This design was run with a modified .lib file in place of the original IHP SG13G2 PDK's. Gate delays, capacitances and power were changed (see the excerpt below), so these are not the results of the original IHP SG13G2. The PDK's .lef, .gds and wire RC files are unchanged.

<file path="src/rtl/dsp_boot_sequencer.sv">
// Boot sequencer for the two BF561 DSPs on the DSP_cPCI board.
// Both DSPs are held in reset while a stable BMODE strap is driven. Reset is
// then released, the sequencer waits for both boot-done GPIOs, and it retries
// on timeout. The final READY or FAIL status goes to the board controller.
// DSP0 and DSP1 share one reset and one strap, so their outputs are identical.
module dsp_boot_sequencer #(
    parameter int unsigned RESET_HOLD_CYCLES   = 1000,
    parameter int unsigned BOOT_TIMEOUT_CYCLES = 5000000,
    parameter int unsigned MAX_RETRIES         = 3,
    parameter int unsigned CNT_WIDTH           = 24,
    parameter bit          AUTO_START          = 1'b1
) (
    input  logic       CLK,
    input  logic       RST,
    input  logic       START,
    input  logic [1:0] BMODE_SEL,
    input  logic       DSP0_BOOT_DONE,
    input  logic       DSP1_BOOT_DONE,
    output logic       DSP0_RESETn,
    output logic       DSP1_RESETn,
    output logic [1:0] DSP0_BMODE,
    output logic [1:0] DSP1_BMODE,
    output logic       BUSY,
    output logic       READY,
    output logic       FAIL,
    output logic [1:0] RETRY_COUNT
);

    localparam logic [CNT_WIDTH-1:0] CNT_ZERO  = {CNT_WIDTH{1'b0}};
    localparam logic [CNT_WIDTH-1:0] CNT_ONE   = CNT_WIDTH'(32'd1);
    localparam logic [CNT_WIDTH-1:0] CNT_MAX   = {CNT_WIDTH{1'b1}};
    localparam logic [CNT_WIDTH-1:0] HOLD_LAST = CNT_WIDTH'(RESET_HOLD_CYCLES - 32'd1);
    localparam logic [CNT_WIDTH-1:0] TMO_LAST  = CNT_WIDTH'(BOOT_TIMEOUT_CYCLES - 32'd1);
    localparam logic [1:0]           RETRY_MAX = 2'(MAX_RETRIES);

    typedef enum logic [2:0] {
        ST_IDLE       = 3'd0,
        ST_ASSERT_RST = 3'd1,
        ST_WAIT_BOOT  = 3'd2,
        ST_DONE       = 3'd3,
        ST_FAILED     = 3'd4
    } state_t;

    state_t               state_r;
    state_t               state_nxt_s;
    logic [CNT_WIDTH-1:0] cnt_r;
    logic [CNT_WIDTH-1:0] cnt_nxt_s;
    logic [1:0]           retry_r;
    logic [1:0]           retry_nxt_s;
    logic [1:0]           bmode_r;
    logic [1:0]           bmode_nxt_s;
    logic                 resetn_r;
    logic                 resetn_nxt_s;
    logic                 busy_r;
    logic                 busy_nxt_s;
    logic                 ready_r;
    logic                 ready_nxt_s;
    logic                 fail_r;
    logic                 fail_nxt_s;
    logic [1:0]           sync0_r;
    logic [1:0]           sync1_r;
    logic                 auto_pend_r;
    logic                 start_evt_s;
    logic                 done_ok_s;

    // Increment that sticks at all-ones instead of wrapping back to zero.
    function automatic logic [CNT_WIDTH-1:0] sat_inc(input logic [CNT_WIDTH-1:0] v);
        if (v == CNT_MAX) begin
            return v;
        end else begin
            return v + CNT_ONE;
        end
    endfunction

    // Bring the asynchronous boot-done GPIOs into CLK through two flops each.
    always_ff @(posedge CLK) begin
        if (RST) begin
            sync0_r <= 2'b00;
            sync1_r <= 2'b00;
        end else begin
            sync0_r <= {sync0_r[0], DSP0_BOOT_DONE};
            sync1_r <= {sync1_r[0], DSP1_BOOT_DONE};
        end
    end

    assign done_ok_s = sync0_r[1] & sync1_r[1];

    // Mark the first cycle after reset release so that auto-start fires once.
    always_ff @(posedge CLK) begin
        if (RST) begin
            auto_pend_r <= AUTO_START;
        end else begin
            auto_pend_r <= 1'b0;
        end
    end

    // Decide whether a start event happens: START only in the idle states, or the auto-start pulse.
    always_comb begin
        start_evt_s = 1'b0;
        case (state_r)
            ST_IDLE:   start_evt_s = START | auto_pend_r;
            ST_DONE:   start_evt_s = START;
            ST_FAILED: start_evt_s = START;
            default:   start_evt_s = 1'b0;
        endcase
    end

    // Compute next state, counter, retry count and latched strap.
    always_comb begin
        state_nxt_s = state_r;
        cnt_nxt_s   = cnt_r;
        retry_nxt_s = retry_r;
        bmode_nxt_s = bmode_r;
        case (state_r)
            ST_IDLE, ST_DONE, ST_FAILED: begin
                if (start_evt_s) begin
                    state_nxt_s = ST_ASSERT_RST;
                    cnt_nxt_s   = CNT_ZERO;
                    retry_nxt_s = 2'b00;
                    bmode_nxt_s = BMODE_SEL;
                end else begin
                    state_nxt_s = state_r;
                end
            end
            ST_ASSERT_RST: begin
                if (cnt_r >= HOLD_LAST) begin
                    state_nxt_s = ST_WAIT_BOOT;
                    cnt_nxt_s   = CNT_ZERO;
                end else begin
                    cnt_nxt_s = sat_inc(cnt_r);
                end
            end
            ST_WAIT_BOOT: begin
                if (done_ok_s) begin
                    state_nxt_s = ST_DONE;
                    cnt_nxt_s   = CNT_ZERO;
                end else if (cnt_r >= TMO_LAST) begin
                    cnt_nxt_s = CNT_ZERO;
                    if (retry_r < RETRY_MAX) begin
                        retry_nxt_s = retry_r + 2'b01;
                        state_nxt_s = ST_ASSERT_RST;
                    end else begin
                        state_nxt_s = ST_FAILED;
                    end
                end else begin
                    cnt_nxt_s = sat_inc(cnt_r);
                end
            end
            default: begin
                state_nxt_s = ST_IDLE;
                cnt_nxt_s   = CNT_ZERO;
            end
        endcase
    end

    // Decode the outputs from the next state so that the registered outputs line up with state_r.
    always_comb begin
        resetn_nxt_s = 1'b0;
        busy_nxt_s   = 1'b0;
        ready_nxt_s  = 1'b0;
        fail_nxt_s   = 1'b0;
        case (state_nxt_s)
            ST_ASSERT_RST: busy_nxt_s = 1'b1;
            ST_WAIT_BOOT: begin
                busy_nxt_s   = 1'b1;
                resetn_nxt_s = 1'b1;
            end
            ST_DONE: begin
                ready_nxt_s  = 1'b1;
                resetn_nxt_s = 1'b1;
            end
            ST_FAILED: fail_nxt_s = 1'b1;
            default:   resetn_nxt_s = 1'b0;
        endcase
    end

    // State, counter and registered outputs; RST parks the DSPs in reset with the SPI-master strap.
    always_ff @(posedge CLK) begin
        if (RST) begin
            state_r  <= ST_IDLE;
            cnt_r    <= CNT_ZERO;
            retry_r  <= 2'b00;
            bmode_r  <= 2'b11;
            resetn_r <= 1'b0;
            busy_r   <= 1'b0;
            ready_r  <= 1'b0;
            fail_r   <= 1'b0;
        end else begin
            state_r  <= state_nxt_s;
            cnt_r    <= cnt_nxt_s;
            retry_r  <= retry_nxt_s;
            bmode_r  <= bmode_nxt_s;
            resetn_r <= resetn_nxt_s;
            busy_r   <= busy_nxt_s;
            ready_r  <= ready_nxt_s;
            fail_r   <= fail_nxt_s;
        end
    end

    assign DSP0_RESETn = resetn_r;
    assign DSP1_RESETn = resetn_r;
    assign DSP0_BMODE  = bmode_r;
    assign DSP1_BMODE  = bmode_r;
    assign BUSY        = busy_r;
    assign READY       = ready_r;
    assign FAIL        = fail_r;
    assign RETRY_COUNT = retry_r;

endmodule

</file>
<file path="config.mk">
export PLATFORM = ihp-sg13g2
export DESIGN_NAME = dsp_boot_sequencer
export DESIGN_NICKNAME = d
export VERILOG_FILES = /design/src/rtl/dsp_boot_sequencer.sv
export SDC_FILE = /design/constraint.sdc
export NUM_CORES = 1
export LEC_CHECK = 0
export BUFFER_PORTS_ARGS = -buffer_cell sg13g2_buf_2
export CORE_MARGIN = 20
export CORE_UTILIZATION = 40
export DETAILED_ROUTE_END_ITERATION = 16
export GPL_TIMING_DRIVEN = 0
export HOLD_SLACK_MARGIN = 0.02
export LIB_FILES = /design/modified/sg13g2_stdcell_typ_1p20V_25C.lib
export MAX_ROUTING_LAYER = Metal4
export PLACE_DENSITY = 0.63
export SETUP_SLACK_MARGIN = 0.4
export SKIP_LAST_GASP = 1
export SLEW_MARGIN = 15
export SYNTH_ARGS = -nofsm -noshare
export SYNTH_HDL_FRONTEND = slang
export SYNTH_SLANG_ARGS = --single-unit
</file>
<file path="constraint.sdc">
create_clock -name CLK -period 2.4 [get_ports CLK]
set_input_delay 0.72 -clock CLK [delete_from_list [all_inputs] [get_ports CLK]]
set_output_delay 0.72 -clock CLK [all_outputs]
set_load 0.005 [all_outputs]
</file>
<file path="ihp-sg13g2_excerpts/config.mk">
# Some lines of ihp-sg13g2/config.mk
# A value set with ?= is a default, which the design's own settings replace.
export DONT_USE_CELLS += \
sg13g2_lgcp_1 \
sg13g2_sighold \
sg13g2_slgcp_1 \
sg13g2_dfrbp_2
export IO_PLACER_V ?= Metal2
export IO_PLACER_H ?= Metal3
export CORE_MARGIN ?= 17.5
export PLACE_DENSITY ?= 0.65
export MIN_ROUTING_LAYER    ?= Metal2
export MAX_ROUTING_LAYER    ?= Metal5
</file>
<file path="ihp-sg13g2_excerpts/tech.lef">
# Some lines of ihp-sg13g2/lef/sg13g2_tech.lef
LAYER Metal1
  TYPE ROUTING ;
  DIRECTION HORIZONTAL ;
  PITCH 0.42 ;
  WIDTH 0.16 ;
END Metal1
LAYER Metal2
  TYPE ROUTING ;
  DIRECTION VERTICAL ;
  PITCH 0.48 ;
  WIDTH 0.20 ;
END Metal2
LAYER Metal3
  TYPE ROUTING ;
  DIRECTION HORIZONTAL ;
  PITCH 0.42 ;
  WIDTH 0.20 ;
END Metal3
LAYER Metal4
  TYPE ROUTING ;
  DIRECTION VERTICAL ;
  PITCH 0.48 ;
  WIDTH 0.20 ;
END Metal4
LAYER Metal5
  TYPE ROUTING ;
  DIRECTION HORIZONTAL ;
  PITCH 0.42 ;
  WIDTH 0.20 ;
END Metal5
# Some lines of ihp-sg13g2/lef/sg13g2_stdcell.lef
SITE CoreSite
  CLASS CORE ;
  SIZE 0.48 BY 3.78 ;
END CoreSite
</file>
<file path="ihp-sg13g2_excerpts/setRC.tcl">
# Some lines of ihp-sg13g2/setRC.tcl
# Resistance in kohm and capacitance in pF, per um of wire. Final timing uses extracted values instead.
set_layer_rc -layer Metal2 -resistance 2.53519E-03 -capacitance 1.69121E-04
set_layer_rc -layer Metal3 -resistance 1.54329E-03 -capacitance 1.82832E-04
set_layer_rc -layer Metal4 -resistance 6.31424E-04 -capacitance 1.66454E-04
set_layer_rc -layer Metal5 -resistance 6.84051E-04 -capacitance 8.57431E-05
set_wire_rc -signal -resistance 2.07259E-03 -capacitance 1.73072E-04
set_wire_rc -clock -resistance 2.48603E-03 -capacitance 1.44812E-04
</file>
<file path="ihp-sg13g2_excerpts/modified/cells.lib">
/* modified .lib (not the original values) */
/* Excerpt of the modified library that the flow read. It holds, for a selection of cell families,
   the type with the most total area after synthesis (run 1). It also covers part of the worst setup
   path after synthesis (run 1). Some of that path's arcs have their delay table, with only the
   index points near the path's slews and loads. The other tables are samples, cut to their first
   index points. Other cells, attributes and tables are omitted. */
/* /design/modified/sg13g2_stdcell_typ_1p20V_25C.lib (modified) */
library (sg13g2_stdcell_typ_1p20V_25C) {
  delay_model : table_lookup;
  capacitive_load_unit (1,pf);
  leakage_power_unit : "1pW";
  time_unit : "1ns";
  voltage_unit : "1V";
  nom_voltage : 1.2;
  power_lut_template (POWER_7x7ds1) {
    variable_1 : input_transition_time;
    variable_2 : total_output_net_capacitance;
  }
  lu_table_template (TIMING_DELAY_7x7ds1) {
    variable_1 : input_net_transition;
    variable_2 : total_output_net_capacitance;
  }
  power_lut_template (passive_POWER_7x1ds1) {
    variable_1 : input_transition_time;
  }
  cell (sg13g2_a21oi_1) {
    area : 9.072;
    cell_leakage_power : 151.11;
    pin (Y) {
      direction : "output";
      function : "!((A1*A2)+B1)";
    }
    pin (A1) {
      direction : "input";
      capacitance : 0.00247141;
    }
    pin (A2) {
      direction : "input";
      capacitance : 0.00250058;
    }
    pin (B1) {
      direction : "input";
      capacitance : 0.0023602;
    }
  }
  cell (sg13g2_a21oi_2) {
    area : 14.5152;
    pin (Y) {
      direction : "output";
      function : "!((A1*A2)+B1)";
      timing () {
        related_pin : "A2";
        timing_sense : negative_unate;
        timing_type : combinational;
        cell_rise (TIMING_DELAY_7x7ds1) {
          index_1 ("0.0186, 0.0966");
          index_2 ("0.001, 0.0468");
          values ( \
            "0.0382466, 0.139292", \
            "0.0589114, 0.164142" \
          );
        }
      }
    }
    pin (A1) {
      direction : "input";
      capacitance : 0.00476669;
    }
    pin (A2) {
      direction : "input";
      capacitance : 0.00498583;
    }
    pin (B1) {
      direction : "input";
      capacitance : 0.00462489;
    }
  }
  cell (sg13g2_and2_1) {
    area : 9.072;
    cell_leakage_power : 151.371;
    pin (X) {
      direction : "output";
      function : "(A*B)";
      timing () {
        related_pin : "A";
        timing_sense : positive_unate;
        timing_type : combinational;
        cell_rise (TIMING_DELAY_7x7ds1) {
          index_1 ("0.0186, 0.0966");
          index_2 ("0.001, 0.0234, 0.039");
          values ( \
            "0.0543639, 0.110767, 0.146604", \
            "0.0807595, 0.137961, 0.173735" \
          );
        }
      }
    }
    pin (A) {
      direction : "input";
      capacitance : 0.00223745;
    }
    pin (B) {
      direction : "input";
      capacitance : 0.00223179;
    }
  }
  cell (sg13g2_buf_1) {
    area : 7.2576;
    cell_leakage_power : 237.182;
    pin (X) {
      direction : "output";
      function : "A";
      timing () {
        related_pin : "A";
        timing_sense : positive_unate;
        timing_type : combinational;
        cell_rise (TIMING_DELAY_7x7ds1) {
          index_1 ("0.0186, 0.0966, 0.174");
          index_2 ("0.001, 0.0234");
          values ( \
            "0.0511919, 0.118774", \
            "0.0854635, 0.153705", \
            "0.106902, 0.175902" \
          );
        }
      }
    }
    pin (A) {
      direction : "input";
      capacitance : 0.0024671;
    }
  }
  cell (sg13g2_dfrbpq_1) {
    area : 48.9888;
    cell_leakage_power : 694.302;
    pin (Q) {
      direction : "output";
      function : "IQ";
      timing () {
        related_pin : "CLK";
        timing_sense : non_unate;
        timing_type : rising_edge;
        cell_rise (TIMING_DELAY_7x7ds1) {
          index_1 ("0.0186, 0.0966");
          index_2 ("0.001, 0.0234, 0.039");
          values ( \
            "0.162564, 0.230418, 0.275467", \
            "0.201638, 0.27009, 0.315259" \
          );
        }
      }
    }
    pin (CLK) {
      direction : "input";
      capacitance : 0.00218805;
      internal_power () {
        rise_power (passive_POWER_7x1ds1) {
          index_1 ("0.0186, 0.0966");
          values ( \
            "0.0164597, 0.0158841" \
          );
        }
      }
    }
    pin (D) {
      direction : "input";
      capacitance : 0.0011215;
    }
    pin (RESET_B) {
      direction : "input";
      capacitance : 0.00401846;
    }
    ff (IQ,IQN) {
      clear : "RESET_B'";
      clocked_on : "CLK";
      next_state : "D";
    }
  }
  cell (sg13g2_inv_1) {
    area : 5.4432;
    cell_leakage_power : 119.706;
    pin (Y) {
      direction : "output";
      function : "!(A)";
      timing () {
        related_pin : "A";
        timing_sense : negative_unate;
        timing_type : combinational;
        cell_rise (TIMING_DELAY_7x7ds1) {
          index_1 ("0.0186, 0.0966");
          index_2 ("0.001, 0.0234, 0.039");
          values ( \
            "0.0207703, 0.0857459, 0.129418", \
            "0.0402317, 0.128653, 0.174065" \
          );
        }
      }
    }
    pin (A) {
      direction : "input";
      capacitance : 0.00295347;
    }
  }
  cell (sg13g2_mux2_1) {
    area : 18.144;
    cell_leakage_power : 541.946;
    pin (X) {
      direction : "output";
      function : "(!S*A0)+(S*A1)";
      timing () {
        related_pin : "A0";
        timing_sense : positive_unate;
        timing_type : combinational;
        cell_rise (TIMING_DELAY_7x7ds1) {
          index_1 ("0.0186, 0.0966");
          index_2 ("0.001, 0.0234");
          values ( \
            "0.055989, 0.106037", \
            "0.081157, 0.13144" \
          );
        }
      }
    }
    pin (A0) {
      direction : "input";
      capacitance : 0.00269713;
    }
    pin (A1) {
      direction : "input";
      capacitance : 0.00279807;
    }
    pin (S) {
      direction : "input";
      capacitance : 0.0048988;
    }
  }
  cell (sg13g2_nand2_1) {
    area : 7.2576;
    cell_leakage_power : 128.368;
    pin (Y) {
      direction : "output";
      function : "!(A*B)";
      internal_power () {
        related_pin : "B";
        rise_power (POWER_7x7ds1) {
          index_1 ("0.0186, 0.0966");
          index_2 ("0.001, 0.0234, 0.039");
          values ( \
            "0.00249359, 0.0026822, 0.00265065", \
            "0.00229858, 0.00250818, 0.00251482" \
          );
        }
      }
    }
    pin (A) {
      direction : "input";
      capacitance : 0.00277049;
    }
    pin (B) {
      direction : "input";
      capacitance : 0.002859;
    }
  }
  cell (sg13g2_nand3_1) {
    area : 9.072;
    pin (Y) {
      direction : "output";
      function : "!(A*B*C)";
      timing () {
        related_pin : "B";
        timing_sense : negative_unate;
        timing_type : combinational;
        cell_fall (TIMING_DELAY_7x7ds1) {
          index_1 ("0.0186, 0.0966");
          index_2 ("0.001, 0.0234, 0.039");
          values ( \
            "0.0533148, 0.188643, 0.281644", \
            "0.0793009, 0.223065, 0.316535" \
          );
        }
      }
    }
    pin (A) {
      direction : "input";
      capacitance : 0.00276458;
    }
    pin (B) {
      direction : "input";
      capacitance : 0.00288911;
    }
    pin (C) {
      direction : "input";
      capacitance : 0.00286;
    }
  }
  cell (sg13g2_nor2_1) {
    area : 7.2576;
    cell_leakage_power : 168.335;
    pin (Y) {
      direction : "output";
      function : "!(A+B)";
      internal_power () {
        related_pin : "B";
        rise_power (POWER_7x7ds1) {
          index_1 ("0.0186, 0.0966, 0.174");
          index_2 ("0.001, 0.0234");
          values ( \
            "0.00255497, 0.00303285", \
            "0.00245955, 0.00274313", \
            "0.0026358, 0.00271783" \
          );
        }
      }
    }
    pin (A) {
      direction : "input";
      capacitance : 0.00252376;
    }
    pin (B) {
      direction : "input";
      capacitance : 0.00242282;
    }
  }
  cell (sg13g2_nor2_2) {
    area : 10.8864;
    pin (Y) {
      direction : "output";
      function : "!(A+B)";
      timing () {
        related_pin : "A";
        timing_sense : negative_unate;
        timing_type : combinational;
        cell_rise (TIMING_DELAY_7x7ds1) {
          index_1 ("0.0186, 0.0966, 0.174");
          index_2 ("0.001, 0.0234, 0.039");
          values ( \
            "0.0323036, 0.0870865, 0.124279", \
            "0.051437, 0.112256, 0.150102", \
            "0.0611641, 0.131799, 0.171851" \
          );
        }
      }
    }
    pin (A) {
      direction : "input";
      capacitance : 0.00481676;
    }
    pin (B) {
      direction : "input";
      capacitance : 0.00465159;
    }
  }
  cell (sg13g2_o21ai_1) {
    area : 9.072;
    cell_leakage_power : 177.296;
    pin (Y) {
      direction : "output";
      function : "!((A1+A2)*B1)";
      timing () {
        related_pin : "A1";
        timing_sense : negative_unate;
        timing_type : combinational;
        cell_fall (TIMING_DELAY_7x7ds1) {
          index_1 ("0.0186, 0.0966, 0.174");
          index_2 ("0.001, 0.0234");
          values ( \
            "0.0319765, 0.097555", \
            "0.0505164, 0.121823", \
            "0.0620213, 0.142346" \
          );
        }
      }
    }
    pin (A1) {
      direction : "input";
      capacitance : 0.0028321;
    }
    pin (A2) {
      direction : "input";
      capacitance : 0.0028061;
    }
    pin (B1) {
      direction : "input";
      capacitance : 0.00269609;
    }
  }
  cell (sg13g2_or2_1) {
    area : 9.072;
    cell_leakage_power : 137.874;
    pin (X) {
      direction : "output";
      function : "(A+B)";
    }
    pin (A) {
      direction : "input";
      capacitance : 0.00269094;
    }
    pin (B) {
      direction : "input";
      capacitance : 0.00250386;
    }
  }
  cell (sg13g2_or3_1) {
    area : 12.7008;
    pin (X) {
      direction : "output";
      function : "(A+B+C)";
      timing () {
        related_pin : "C";
        timing_sense : positive_unate;
        timing_type : combinational;
        cell_fall (TIMING_DELAY_7x7ds1) {
          index_1 ("0.0966, 0.174, 0.3294");
          index_2 ("0.001, 0.0234");
          values ( \
            "0.122935, 0.188508", \
            "0.142998, 0.209707", \
            "0.173466, 0.242085" \
          );
        }
      }
    }
    pin (A) {
      direction : "input";
      capacitance : 0.00282771;
    }
    pin (B) {
      direction : "input";
      capacitance : 0.00275512;
    }
    pin (C) {
      direction : "input";
      capacitance : 0.00261936;
    }
  }
  cell (sg13g2_tiehi) {
    area : 7.2576;
    cell_leakage_power : 132.391;
    pin (L_HI) {
      direction : "output";
      function : "1";
    }
  }
  cell (sg13g2_xor2_1) {
    area : 14.5152;
    cell_leakage_power : 362.241;
    pin (X) {
      direction : "output";
      function : "(A^B)";
      timing () {
        related_pin : "A";
        timing_sense : non_unate;
        timing_type : combinational;
        cell_rise (TIMING_DELAY_7x7ds1) {
          index_1 ("0.0186, 0.0966");
          index_2 ("0.001, 0.0234, 0.039");
          values ( \
            "0.0575517, 0.186854, 0.275412", \
            "0.0855928, 0.219292, 0.308138" \
          );
        }
      }
    }
    pin (A) {
      direction : "input";
      capacitance : 0.00476857;
    }
    pin (B) {
      direction : "input";
      capacitance : 0.00426256;
    }
  }
}
</file>
The following results are with the modified .lib, not the original.
== The excerpt's cells in the synthesized netlist (run 1) ==
Instances and area
  dfrbpq_1: count 37, area of all instances 1812.6 µm²
  nor2_1: count 27, area of all instances 196.0 µm²
  nand2_1: count 22, area of all instances 159.7 µm²
  xor2_1: count 11, area of all instances 159.7 µm²
  and2_1: count 14, area of all instances 127.0 µm²
  nand3_1: count 12, area of all instances 108.9 µm²
  o21ai_1: count 12, area of all instances 108.9 µm²
  a21oi_1: count 9, area of all instances 81.6 µm²
  mux2_1: count 2, area of all instances 36.3 µm²
  buf_1: count 4, area of all instances 29.0 µm²
  or2_1: count 3, area of all instances 27.2 µm²
  inv_1: count 4, area of all instances 21.8 µm²
  a21oi_2: count 1, area of all instances 14.5 µm²
  or3_1: count 1, area of all instances 12.7 µm²
  nor2_2: count 1, area of all instances 10.9 µm²
  tiehi: count 1, area of all instances 7.3 µm²
  types not in the excerpt (15): count 45, area of all instances 508.0 µm²
  all cells: count 206, area of all instances 3421.9 µm²

== Worst setup path after synthesis (run 1), arc by arc ==
Ideal clock, no wire load.
Launch
  path kind: input port to flip-flop
  input arrival: 0.7200 ns
Arcs
  o21ai_1: timing arc A1 -> Y, edge in and out rise -> fall, slew at the input 0.0000 ns, fanout 4, load 0.0138 pF, arc delay 0.0641 ns, arrival at the output 0.7841 ns
  nor2_2: timing arc A -> Y, edge in and out fall -> rise, slew at the input 0.0672 ns, fanout 7, load 0.0220 pF, arc delay 0.0991 ns, arrival at the output 0.8832 ns
  nand3_1: timing arc B -> Y, edge in and out rise -> fall, slew at the input 0.0942 ns, fanout 3, load 0.0094 pF, arc delay 0.1321 ns, arrival at the output 1.0153 ns
  or3_1: timing arc C -> X, edge in and out fall -> fall, slew at the input 0.1102 ns, fanout 1, load 0.0049 pF, arc delay 0.1379 ns, arrival at the output 1.1532 ns
  a21oi_2: timing arc A2 -> Y, edge in and out fall -> rise, slew at the input 0.0356 ns, fanout 1, load 0.0011 pF, arc delay 0.0430 ns, arrival at the output 1.1962 ns
At the end point
  arrival: 1.1962 ns
  required time: 2.2770 ns
  slack: 1.0808 ns

The following results are with the modified .lib, not the original.
==> results of run 1 <==
## metal layers
layer / track usage / vias to the layer above / wire length [um]
Metal2: 0.106 / 619 / 2550
Metal4: 0 / 0 / 104
Metal3: 0.0714 / 14 / 2340
Metal1: - / 823 / -
Metal5: - / - / 0
## final timing paths
check | startpoint | to | slack (ns) | depth (start not counted)
max | cnt_r[1] | cnt_r[14] | 0.96 | 9
min | sync1_r[0] | sync1_r[1] | 0.25 | 1
max reg2reg | cnt_r[1] | cnt_r[14] | 0.96 | 9
min reg2reg | sync1_r[0] | sync1_r[1] | 0.25 | 1
## cell usage in the layout (no fill, tap or decap), types with 3 or more instances in the layout
| cell | instances |
|---|---|
| buf_4 | 9 |
| inv_1 | 4 |
| or2_1 | 3 |
| a221oi_1 | 3 |
| a21oi_1 | 9 |
| xor2_1 | 11 |
| nand2b_1 | 3 |
| dfrbpq_1 | 37 |
| tiehi | 37 |
| nor3_1 | 7 |
| buf_1 | 10 |
| nand2_1 | 22 |
| and2_1 | 14 |
| nor2_1 | 27 |
| xnor2_1 | 8 |
| nand3_1 | 12 |
| o21ai_1 | 12 |
| buf_2 | 18 |
| nor2b_1 | 9 |
| nand4_1 | 4 |
## synth_stat cells, drive strengths merged
library cell | count | area share
tiehi | 1 | 0.0021
and2 | 14 | 0.037
dfrbpq | 37 | 0.53
a221oi | 3 | 0.013
o21ai | 12 | 0.032
nand2b | 3 | 0.0080
nand3b | 1 | 0.0037
nor3 | 8 | 0.023
xnor2 | 8 | 0.034
nand2 | 22 | 0.047
a22oi | 2 | 0.0063
nand4 | 4 | 0.013
mux2 | 2 | 0.011
nor4 | 2 | 0.0064
xor2 | 11 | 0.047
nand3 | 12 | 0.032
buf | 5 | 0.011
inv | 4 | 0.0064
or2 | 4 | 0.011
nor2 | 28 | 0.060
nor2b | 9 | 0.024
and4 | 1 | 0.0042
a21o | 1 | 0.0037
and3 | 1 | 0.0037
a21oi | 10 | 0.028
or3 | 1 | 0.0037
## registers in the layout (all words and copies together) (netlist names)
name,flops
auto_pend_r,1
sync0_r,2
sync1_r,2
BUSY,1
RETRY_COUNT,2
READY,1
DSP0_BMODE,2
cnt_r,23
state_r,3
## final cells by class
class | count | area, sq um
plain buffers | 5 | 38.1
fillers | 490 | 4000
flip-flops and latches | 37 | 1810
tie cells | 37 | 269
inverters | 4 | 21.8
clock buffers | 12 | 152
repair buffers | 20 | 176
multi-input cells | 159 | 1540
## logic make-up after synthesis
kind of cell              count (synthesis)  share of synthesized area
AOI/OAI and AO/OA                        28                     0.0827
and+or+nand+nor                         110                      0.277
xor gates and xnor gates                 19                     0.0806
muxes                                     2                     0.0106
other                                     1                    0.00212
DFF                                      37                      0.530
buffers and inverters                     9                     0.0175
## power breakdown
group	internal [mW]	total [mW]	switching, mW
clock	0.271	0.400	0.129
combinational	0.0320	0.0575	0.0254
sequential	1.25	1.26	0.00366
total	1.56	1.71	0.158
==> key figures, run 1 <==
Floorplan
  • Initial Util: 0.427
  • Core ar.: 0.00801 sq mm
  • Die Wd: 132 um
  • DIE AREA: 0.0176 sq mm
  • Die height: 132 um
  • Tap cell count: 0
  • IO Count: 18
  • Num rows: 23

Clock tree
  • Clock slew seen by the registers of the worst setup and hold paths: 0.04 ns
  • Clk sinks: 37
  • Latest clock arrival within the worst-skew pair: 0.23 ns
  • Max Root-Sink Buffers: 2
  • CTS Root Cell: buf_4
  • CTS tree: built
  • H-tree levels: 3
  • Hold buffers post-CTS: 0
  • CTS buffer count: 9
  • Total setup buffers inserted after CTS: 0
  • Cts repair resizes: 0

Detailed routing
  • Number of routed nets with antenna violations: 0
  • Drt drc: 0
  • Vias post-DR: 1456
  • DR iter-0 viols: 96
  • Vias per cell: 5.31
  • Final WL: 5.00 mm
  • TritonRoute pass-1 iters: 4
  • Routed wire length per instance: 18.2 um

Critical path
  • Crit Path Class: flip-flop to flip-flop
  • CP Data Required Time: 2.51 ns
  • CP Cell Sequence: nand3_1 -> o21ai_1 -> a221oi_1 -> o21ai_1 -> nor2b_1 -> or2_2 -> buf_2 -> buf_1 -> nor2_1
  • Slowest CP cell: dfrbpq_1
  • Top delay family on crit path: simple AND/OR/NAND/NOR gates
  • Critical path endpoint category: flip-flop
  • Startpoint types: flip-flop
  • CP peak stage delay: 0.22 ns
  • Data arrival time of the worst path: 1.55 ns
  • Critical path peak fanout: 8
  • Cell mode on critical path: o21ai_1
  • Crit path buffers/inverters: 2

Pwr
  • Peak supply drop: 3360 uV
  • Tot Pwr: 1.71 mW
  • Power per cell area: 427 mW/mm^2
  • Leak Pwr: 564 nW

STA
  • Rel. slew slack: 0.912
  • RSZ-0062 raised after global routing: no
  • Fmax: 696 MHz
  • Fin crit share: 0.599
  • Worst Setup Slack, final: 0.964 ns
  • Hold Slack: 0.254 ns
  • Pins over their fanout limit: 0
  • Final hold viol count: 0
  • Crit path time final: 1.44 ns
  • TNS Setup: 0 ns
  • Final setup viols: 0
  • Worst Tran Pin Value: 0.221 ns
  • Pins Over Slew Limit: 0
  • Clock skew: 0.00538 ns

Logic synthesis
  • Synth Cell Area: 0.00342 sq mm
  • Sequential-to-total area share from yosys stat: 0.530
  • Synth warn: 1
  • Syn Inst Count: 206
  • FF+latch count, synth: 37
  • Synthesized area per cell: 16.6 sq um
  • Unique masters post-synth: 31

Global route
  • Gr ovfl total: 0
  • First-pass GRT wire length: 8.33 mm
  • GRT Util Overall: 0.0604
  • Largest net degree at the start of global routing: 9
  • Vias in the first global route: 1531
  • Initial antenna violation count: 0

Placed design
  • Placed cells: 262
  • Number of port buffers: 17
  • GP Congestion: 0.608
  • Placed instance area: 0.00386 sq mm
  • Dpl hpwl: 3.73 mm
  • Placement Setup Slack: 0.753 ns

Layout
  • Share of layout cells above drive strength 1: 0.113
  • Finished Layout Cells: 274
  • Area Growth Syn to Fin: 17.2%
  • Final Instance Area: 0.00401 sq mm
  • # nets final: 280
  • Core Util, Final: 0.501
  • Ant. Diodes: 0

Worst hold path
  • Hold Path Class: flip-flop to flip-flop

Flow run
  • Max-cap violations: 0

Status
  • Status: complete, no violations
No activity file was read; power rests on OpenSTA's default activity.
==> inputs of run 2 (changes only) <==
--- a/config.mk
+++ b/config.mk
@@ -5,6 +5,7 @@
 export SDC_FILE = /design/constraint.sdc
 export NUM_CORES = 1
 export LEC_CHECK = 0
+export ABC_AREA = 1
 export BUFFER_PORTS_ARGS = -buffer_cell sg13g2_buf_2
 export CORE_MARGIN = 20
 export CORE_UTILIZATION = 40
==> constraint.sdc (replaced) <==
create_clock -name CLK -period 1.5 [get_ports CLK]
set_input_delay 0.45 -clock CLK [delete_from_list [all_inputs] [get_ports CLK]]
set_output_delay 0.45 -clock CLK [all_outputs]
set_load 0.005 [all_outputs]
The following results are with the modified .lib, not the original.
==> key figures, run 2 <==
Logic synthesis
  • FF+latch count, synth: 37
  • Syn Inst Count: 238
  • Post-synth top area share: 0.512
  • Synth Cell Area: 0.00354 sq mm
  • Ys flop type: dfrbpq_1
  • Top post-synthesis cells by count: nor2_1, dfrbpq_1, inv_1
  • Unique masters post-synth: 28
  • Leading area contributor after synthesis: dfrbpq_1
  • Most frequent cell after synthesis: nor2_1
  • Synthesized area per cell: 14.9 sq um
  • Sequential-to-total area share from yosys stat: 0.512
  • Synth warn: 1
  • Ranking of synthesized cells by area: dfrbpq_1, nor2_1, inv_1

STA
  • Clock skew: 0.00526 ns
  • Pins Over Slew Limit: 0
  • Hold Slack: 0.254 ns
  • Fmax: 795 MHz
  • Worst Tran Pin Value: 0.195 ns
  • Final setup viols: 0
  • Fin crit share: 0.839
  • Crit path time final: 1.26 ns
  • Final hold viol count: 0
  • Rel. slew slack: 0.922
  • Worst Setup Slack, final: 0.242 ns
  • TNS Setup: 0 ns
  • RSZ-0062 raised after global routing: yes
  • Pins over their fanout limit: 0

Pwr
  • Sw Share: 0.0992
  • Leak Pwr: 565 nW
  • Peak supply drop: 6270 uV
  • Power per cell area: 618 mW/mm^2
  • Combinational Power Share: 0.059
  • Flop pwr share: 0.715
  • Clk pwr share: 0.226
  • Internal: 2.55 mW
  • P_sw: 0.281 mW
  • Tot Pwr: 2.83 mW

Global route
  • Largest net degree at the start of global routing: 9
  • Initial antenna violation count: 0
  • Vias in the first global route: 1713
  • First-pass GRT wire length: 9.45 mm
  • Gr ovfl total: 0
  • GRT Util Overall: 0.0679

Detailed routing
  • WL Metal2: 3.34 mm
  • Metal3 WL: 2.37 mm
  • DR iter-0 viols: 52
  • Routed wire length per instance: 17.7 um
  • Number of routed nets with antenna violations: 0
  • Vias per cell: 4.95
  • Metal4 routed WL: 116 um
  • Vias post-DR: 1633
  • Drt drc: 0
  • TritonRoute pass-1 iters: 4
  • Final WL: 5.83 mm

Clock tree
  • CTS tree: built
  • CTS buffer count: 9
  • Hold buffers post-CTS: 0
  • Latest clock arrival within the worst-skew pair: 0.24 ns
  • Clk sinks: 37
  • Max Root-Sink Buffers: 2
  • H-tree levels: 3
  • CTS Root Cell: buf_4
  • Clock slew seen by the registers of the worst setup and hold paths: 0.04 ns

Critical path
  • Data arrival time of the worst path: 1.37 ns
  • Crit Path Class: flip-flop to flip-flop
  • Startpoint types: flip-flop
  • CP Data Required Time: 1.61 ns
  • Critical path peak fanout: 3
  • Critical path endpoint category: flip-flop

Floorplan
  • Core ar.: 0.00849 sq mm
  • Initial Util: 0.417
  • Num rows: 24
  • Tap cell count: 0
  • IO Count: 18
  • Die Wd: 134 um
  • DIE AREA: 0.0180 sq mm
  • Die height: 134 um

Layout
  • Max reg flops: 23
  • Share of layout cells above drive strength 1: 0.306
  • Most common cell after layout, fill and taps aside: tiehi
  • Most frequent cells in the layout: tiehi, nor2_1, dfrbpq_1
  • Layout fillers: 504
  • Biggest regs: cnt_r: 23 flops, state_r: 3 flops
  • Ant. Diodes: 0
  • Area Growth Syn to Fin: 29.5%
  • Largest Register: cnt_r
  • # nets final: 336

Placed design
  • Dpl hpwl: 4.13 mm
  • Placement Setup Slack: -0.0906 ns
  • Number of port buffers: 17
  • GP Congestion: 0.575

Flow run
  • Max-cap violations: 0

Worst hold path
  • Hold Path Class: flip-flop to flip-flop

Status
  • Status: complete, no violations
run 2: cell types whose count changed after synthesis, sizes merged, moves of 9 or more:
cell	before	now
and2	14	2
inv	4	35
xor2	11	1
a21oi	10	19
nor3	8	23
nor2	28	51
run 2: per-stage QoR:
| stage | utilization | std cells | instance area (sq um) |
|---|---|---|---|
| after floorplan | - | 274 | 3820 |
| after global placement | 0.469 | 291 | 3980 |
| after detailed placement | 0.471 | 294 | 4000 |
| after CTS | 0.528 | 326 | 4490 |
| after global routing | 0.540 | 330 | 4580 |
| final | 0.540 | 330 | 4580 |
run 2: worst paths after layout:
kind / slack (ns) / endpoint / depth (start not counted) / from
setup / recovery: 0.24 / BUSY / 14 / cnt_r[1]
hold / removal: 0.25 / sync1_r[1] / 1 / sync1_r[0]
setup reg to reg: 0.24 / BUSY / 14 / cnt_r[1]
hold reg to reg: 0.25 / sync1_r[1] / 1 / sync1_r[0]
run 2: area by class of cell:
class	count	area [sq um]	share of cell area
Sequential cell	37	1830	0.398
Multi-Input combinational cell	159	1610	0.351
Timing Repair Buffer	44	432	0.0942
Tie cell	37	269	0.0586
Inverter	35	212	0.0463
Clock buffer	12	152	0.0332
Buffer	6	83.5	0.0182
run 2: critical path: stages (launching register included):
cell,delay (ns)
dfrbpq_2,0.20
nand2_2,0.07
nor3_2,0.11
a21oi_2,0.05
o21ai_1,0.08
a21oi_2,0.05
o21ai_1,0.09
buf_1,0.09
buf_1,0.06
buf_1,0.07
a21oi_2,0.04
nor2_2,0.04
a21oi_2,0.04
o21ai_1,0.09
a21oi_1,0.06
run 2: timing repair:
action | in CTS | in global routing
setup buffers | 20 | 4
gates resized for setup | 43 | 13
setup endpoints to repair | 30 | 33
pin swaps | 14 | 12
run 2: kinds of logic after synthesis:
family	synth area share
buffers and inverters	0.0764
flip-flops	0.512
AND/OR/NAND/NOR	0.297
AO/OA/AOI/OAI	0.0917
XOR/XNOR	0.0205
other	0.00205
run 2: metal layers:
metal | global-route usage | share of wire | vias up
Metal2 | 0.121 | 0.57 | 679
Metal1 | - | - | 936
Metal4 | 0.000799 | 0.020 | 0
Metal3 | 0.0787 | 0.41 | 18
Metal5 | - | 0 | -
run 2: power groups by stage:
stage / clock network [mW] / registers [mW] / logic, mW
global route: 0.706 / 2.02 / 0.183
finish: 0.641 / 2.02 / 0.167
floorplan: 0 / 2.04 / 0.0762
CTS: 0.665 / 2.02 / 0.157
global placement: 0 / 2.04 / 0.117
detailed placement: 0 / 2.04 / 0.121
==> inputs of run 3 (changes only) <==
==> constraint.sdc (replaced) <==
create_clock -name CLK -period 1.31 [get_ports CLK]
set_input_delay 0.393 -clock CLK [delete_from_list [all_inputs] [get_ports CLK]]
set_output_delay 0.393 -clock CLK [all_outputs]
set_load 0.005 [all_outputs]
The following results are with the modified .lib, not the original.
==> key figures, run 3 (synthesis results as in run 2) <==
Status
  • Status: complete, no violations

Clock tree
  • CTS buffer count: 9
  • Latest clock arrival within the worst-skew pair: 0.24 ns
  • Clk sinks: 37
  • CTS Root Cell: buf_4
  • Hold buffers post-CTS: 0
  • CTS tree: built
  • H-tree levels: 3
  • Clock slew seen by the registers of the worst setup and hold paths: 0.04 ns
  • Max Root-Sink Buffers: 2

Critical path
  • Crit Path Class: flip-flop to flip-flop
  • Slowest CP cell: dfrbpq_1
  • R2R Setup Slk: 0.07 ns
  • Critical path endpoint category: flip-flop
  • CP Cell Sequence: nand2_2 -> nor3_2 -> a21oi_2 -> o21ai_1 -> a21oi_2 -> o21ai_1 -> nand2_2 -> and2_1 -> o21ai_1 -> buf_8 -> buf_16 -> a221oi_1
  • CP Data Required Time: 1.43 ns
  • CP peak stage delay: 0.20 ns
  • Cell mode on critical path: o21ai_1
  • Startpoint types: flip-flop
  • Crit path buffers/inverters: 2
  • Data arrival time of the worst path: 1.36 ns
  • Top delay family on crit path: compound AO/OA/AOI/OAI gates
  • Critical path peak fanout: 8

Floorplan
  • Core ar.: 0.00849 sq mm
  • IO Count: 18
  • Die Wd: 134 um
  • Tap cell count: 0
  • Initial Util: 0.417
  • Num rows: 24
  • Die height: 134 um
  • DIE AREA: 0.0180 sq mm

STA
  • Pins over their fanout limit: 0
  • Fmax: 807 MHz
  • Fin crit share: 0.946
  • Final setup viols: 0
  • Rel. slew slack: 0.937
  • RSZ-0062 raised after global routing: yes
  • Final hold viol count: 0
  • Hold Slack: 0.253 ns
  • Clock skew: 0.00890 ns
  • Worst Tran Pin Value: 0.157 ns
  • Crit path time final: 1.24 ns
  • Worst Setup Slack, final: 0.0708 ns
  • Pins Over Slew Limit: 0

Pwr
  • Leak Pwr: 574 nW
  • Power per cell area: 709 mW/mm^2
  • Peak supply drop: 6970 uV

Global route
  • Vias in the first global route: 1682
  • Metal4 Usage GRT: 0.00213
  • Gr ovfl total: 0
  • Grt Metal2 use: 0.130
  • Gr busiest metal: Metal2
  • First-pass GRT wire length: 9.66 mm
  • Largest net degree at the start of global routing: 9
  • GRT Util Overall: 0.0693
  • GRT Metal3 Usage: 0.0739
  • Initial antenna violation count: 0

Worst hold path
  • Hold Path Class: flip-flop to flip-flop

Layout
  • Largest Register: cnt_r
  • Final Instance Area: 0.00458 sq mm
  • Share of layout cells above drive strength 1: 0.312
  • Most common cell after layout, fill and taps aside: tiehi
  • Max reg flops: 23
  • Most frequent cells in the layout: tiehi, dfrbpq_1, inv_1, nor2_1, buf_1
  • Area Growth Syn to Fin: 29.4%
  • Biggest regs: cnt_r: 23 flops, state_r: 3 flops
  • Ant. Diodes: 0
  • # nets final: 336

Detailed routing
  • TritonRoute pass-1 iters: 4
  • Final WL: 5.95 mm
  • DR iter-0 viols: 75
  • Vias per cell: 4.88
  • Vias post-DR: 1612
  • Drt drc: 0
  • Routed wire length per instance: 18.0 um
  • Number of routed nets with antenna violations: 0

Placed design
  • Placed instance area: 0.00405 sq mm
  • Dpl hpwl: 4.24 mm
  • Placement Setup Slack: -0.271 ns
  • Number of port buffers: 17
  • GP Congestion: 0.574

Flow run
  • Max-cap violations: 0
[run 3: timing repair]
item                                   4_1_cts  5_1_grt
gates resized for setup                     31       16
setup endpoints to repair                   43       43
endpoints found under the hold margin        0        0
setup buffers                               17        7
pin swaps                                   14       19
[run 3: path summary, 6_finish.rpt]
| kind | start | endpoint | cells past startpoint |
|---|---|---|---|
| max | cnt_r[0] | cnt_r[11] | 12 |
| min | sync1_r[0] | sync1_r[1] | 1 |
| max reg2reg | cnt_r[0] | cnt_r[11] | 12 |
| min reg2reg | sync1_r[0] | sync1_r[1] | 1 |
[run 3: report_power, final]
group	total [mW]	switching, mW	internal [mW]
clock	0.741	0.244	0.497
combinational	0.189	0.0778	0.112
sequential	2.32	0.00744	2.31
[run 3: cell type report]
| class | count | area, sq um |
|---|---|---|
| sequential | 37 | 1830 |
| multi-input combinational | 159 | 1620 |
| tie | 37 | 269 |
| fill | 488 | 3910 |
| buffer | 6 | 83.5 |
| inverter | 35 | 212 |
| timing repair buffer | 44 | 419 |
| clock buffer | 12 | 152 |
[run 3: layer usage]
metal	up-vias	wire length, um
Metal1	936	-
Metal4	0	107
Metal3	17	2270
Metal2	659	3570
Metal5	-	0
[run 3: metrics by stage]
step           std cells   util  power [mW]  TNS, ns
2_1_floorplan        274      -        2.43        0
3_3_place_gp         291  0.475        2.48   -0.290
3_5_place_dp         294  0.477        2.49    -3.38
4_1_cts              323  0.526        3.26        0
5_1_grt              330  0.539        3.32   -0.391
6_report             330  0.539        3.25        0
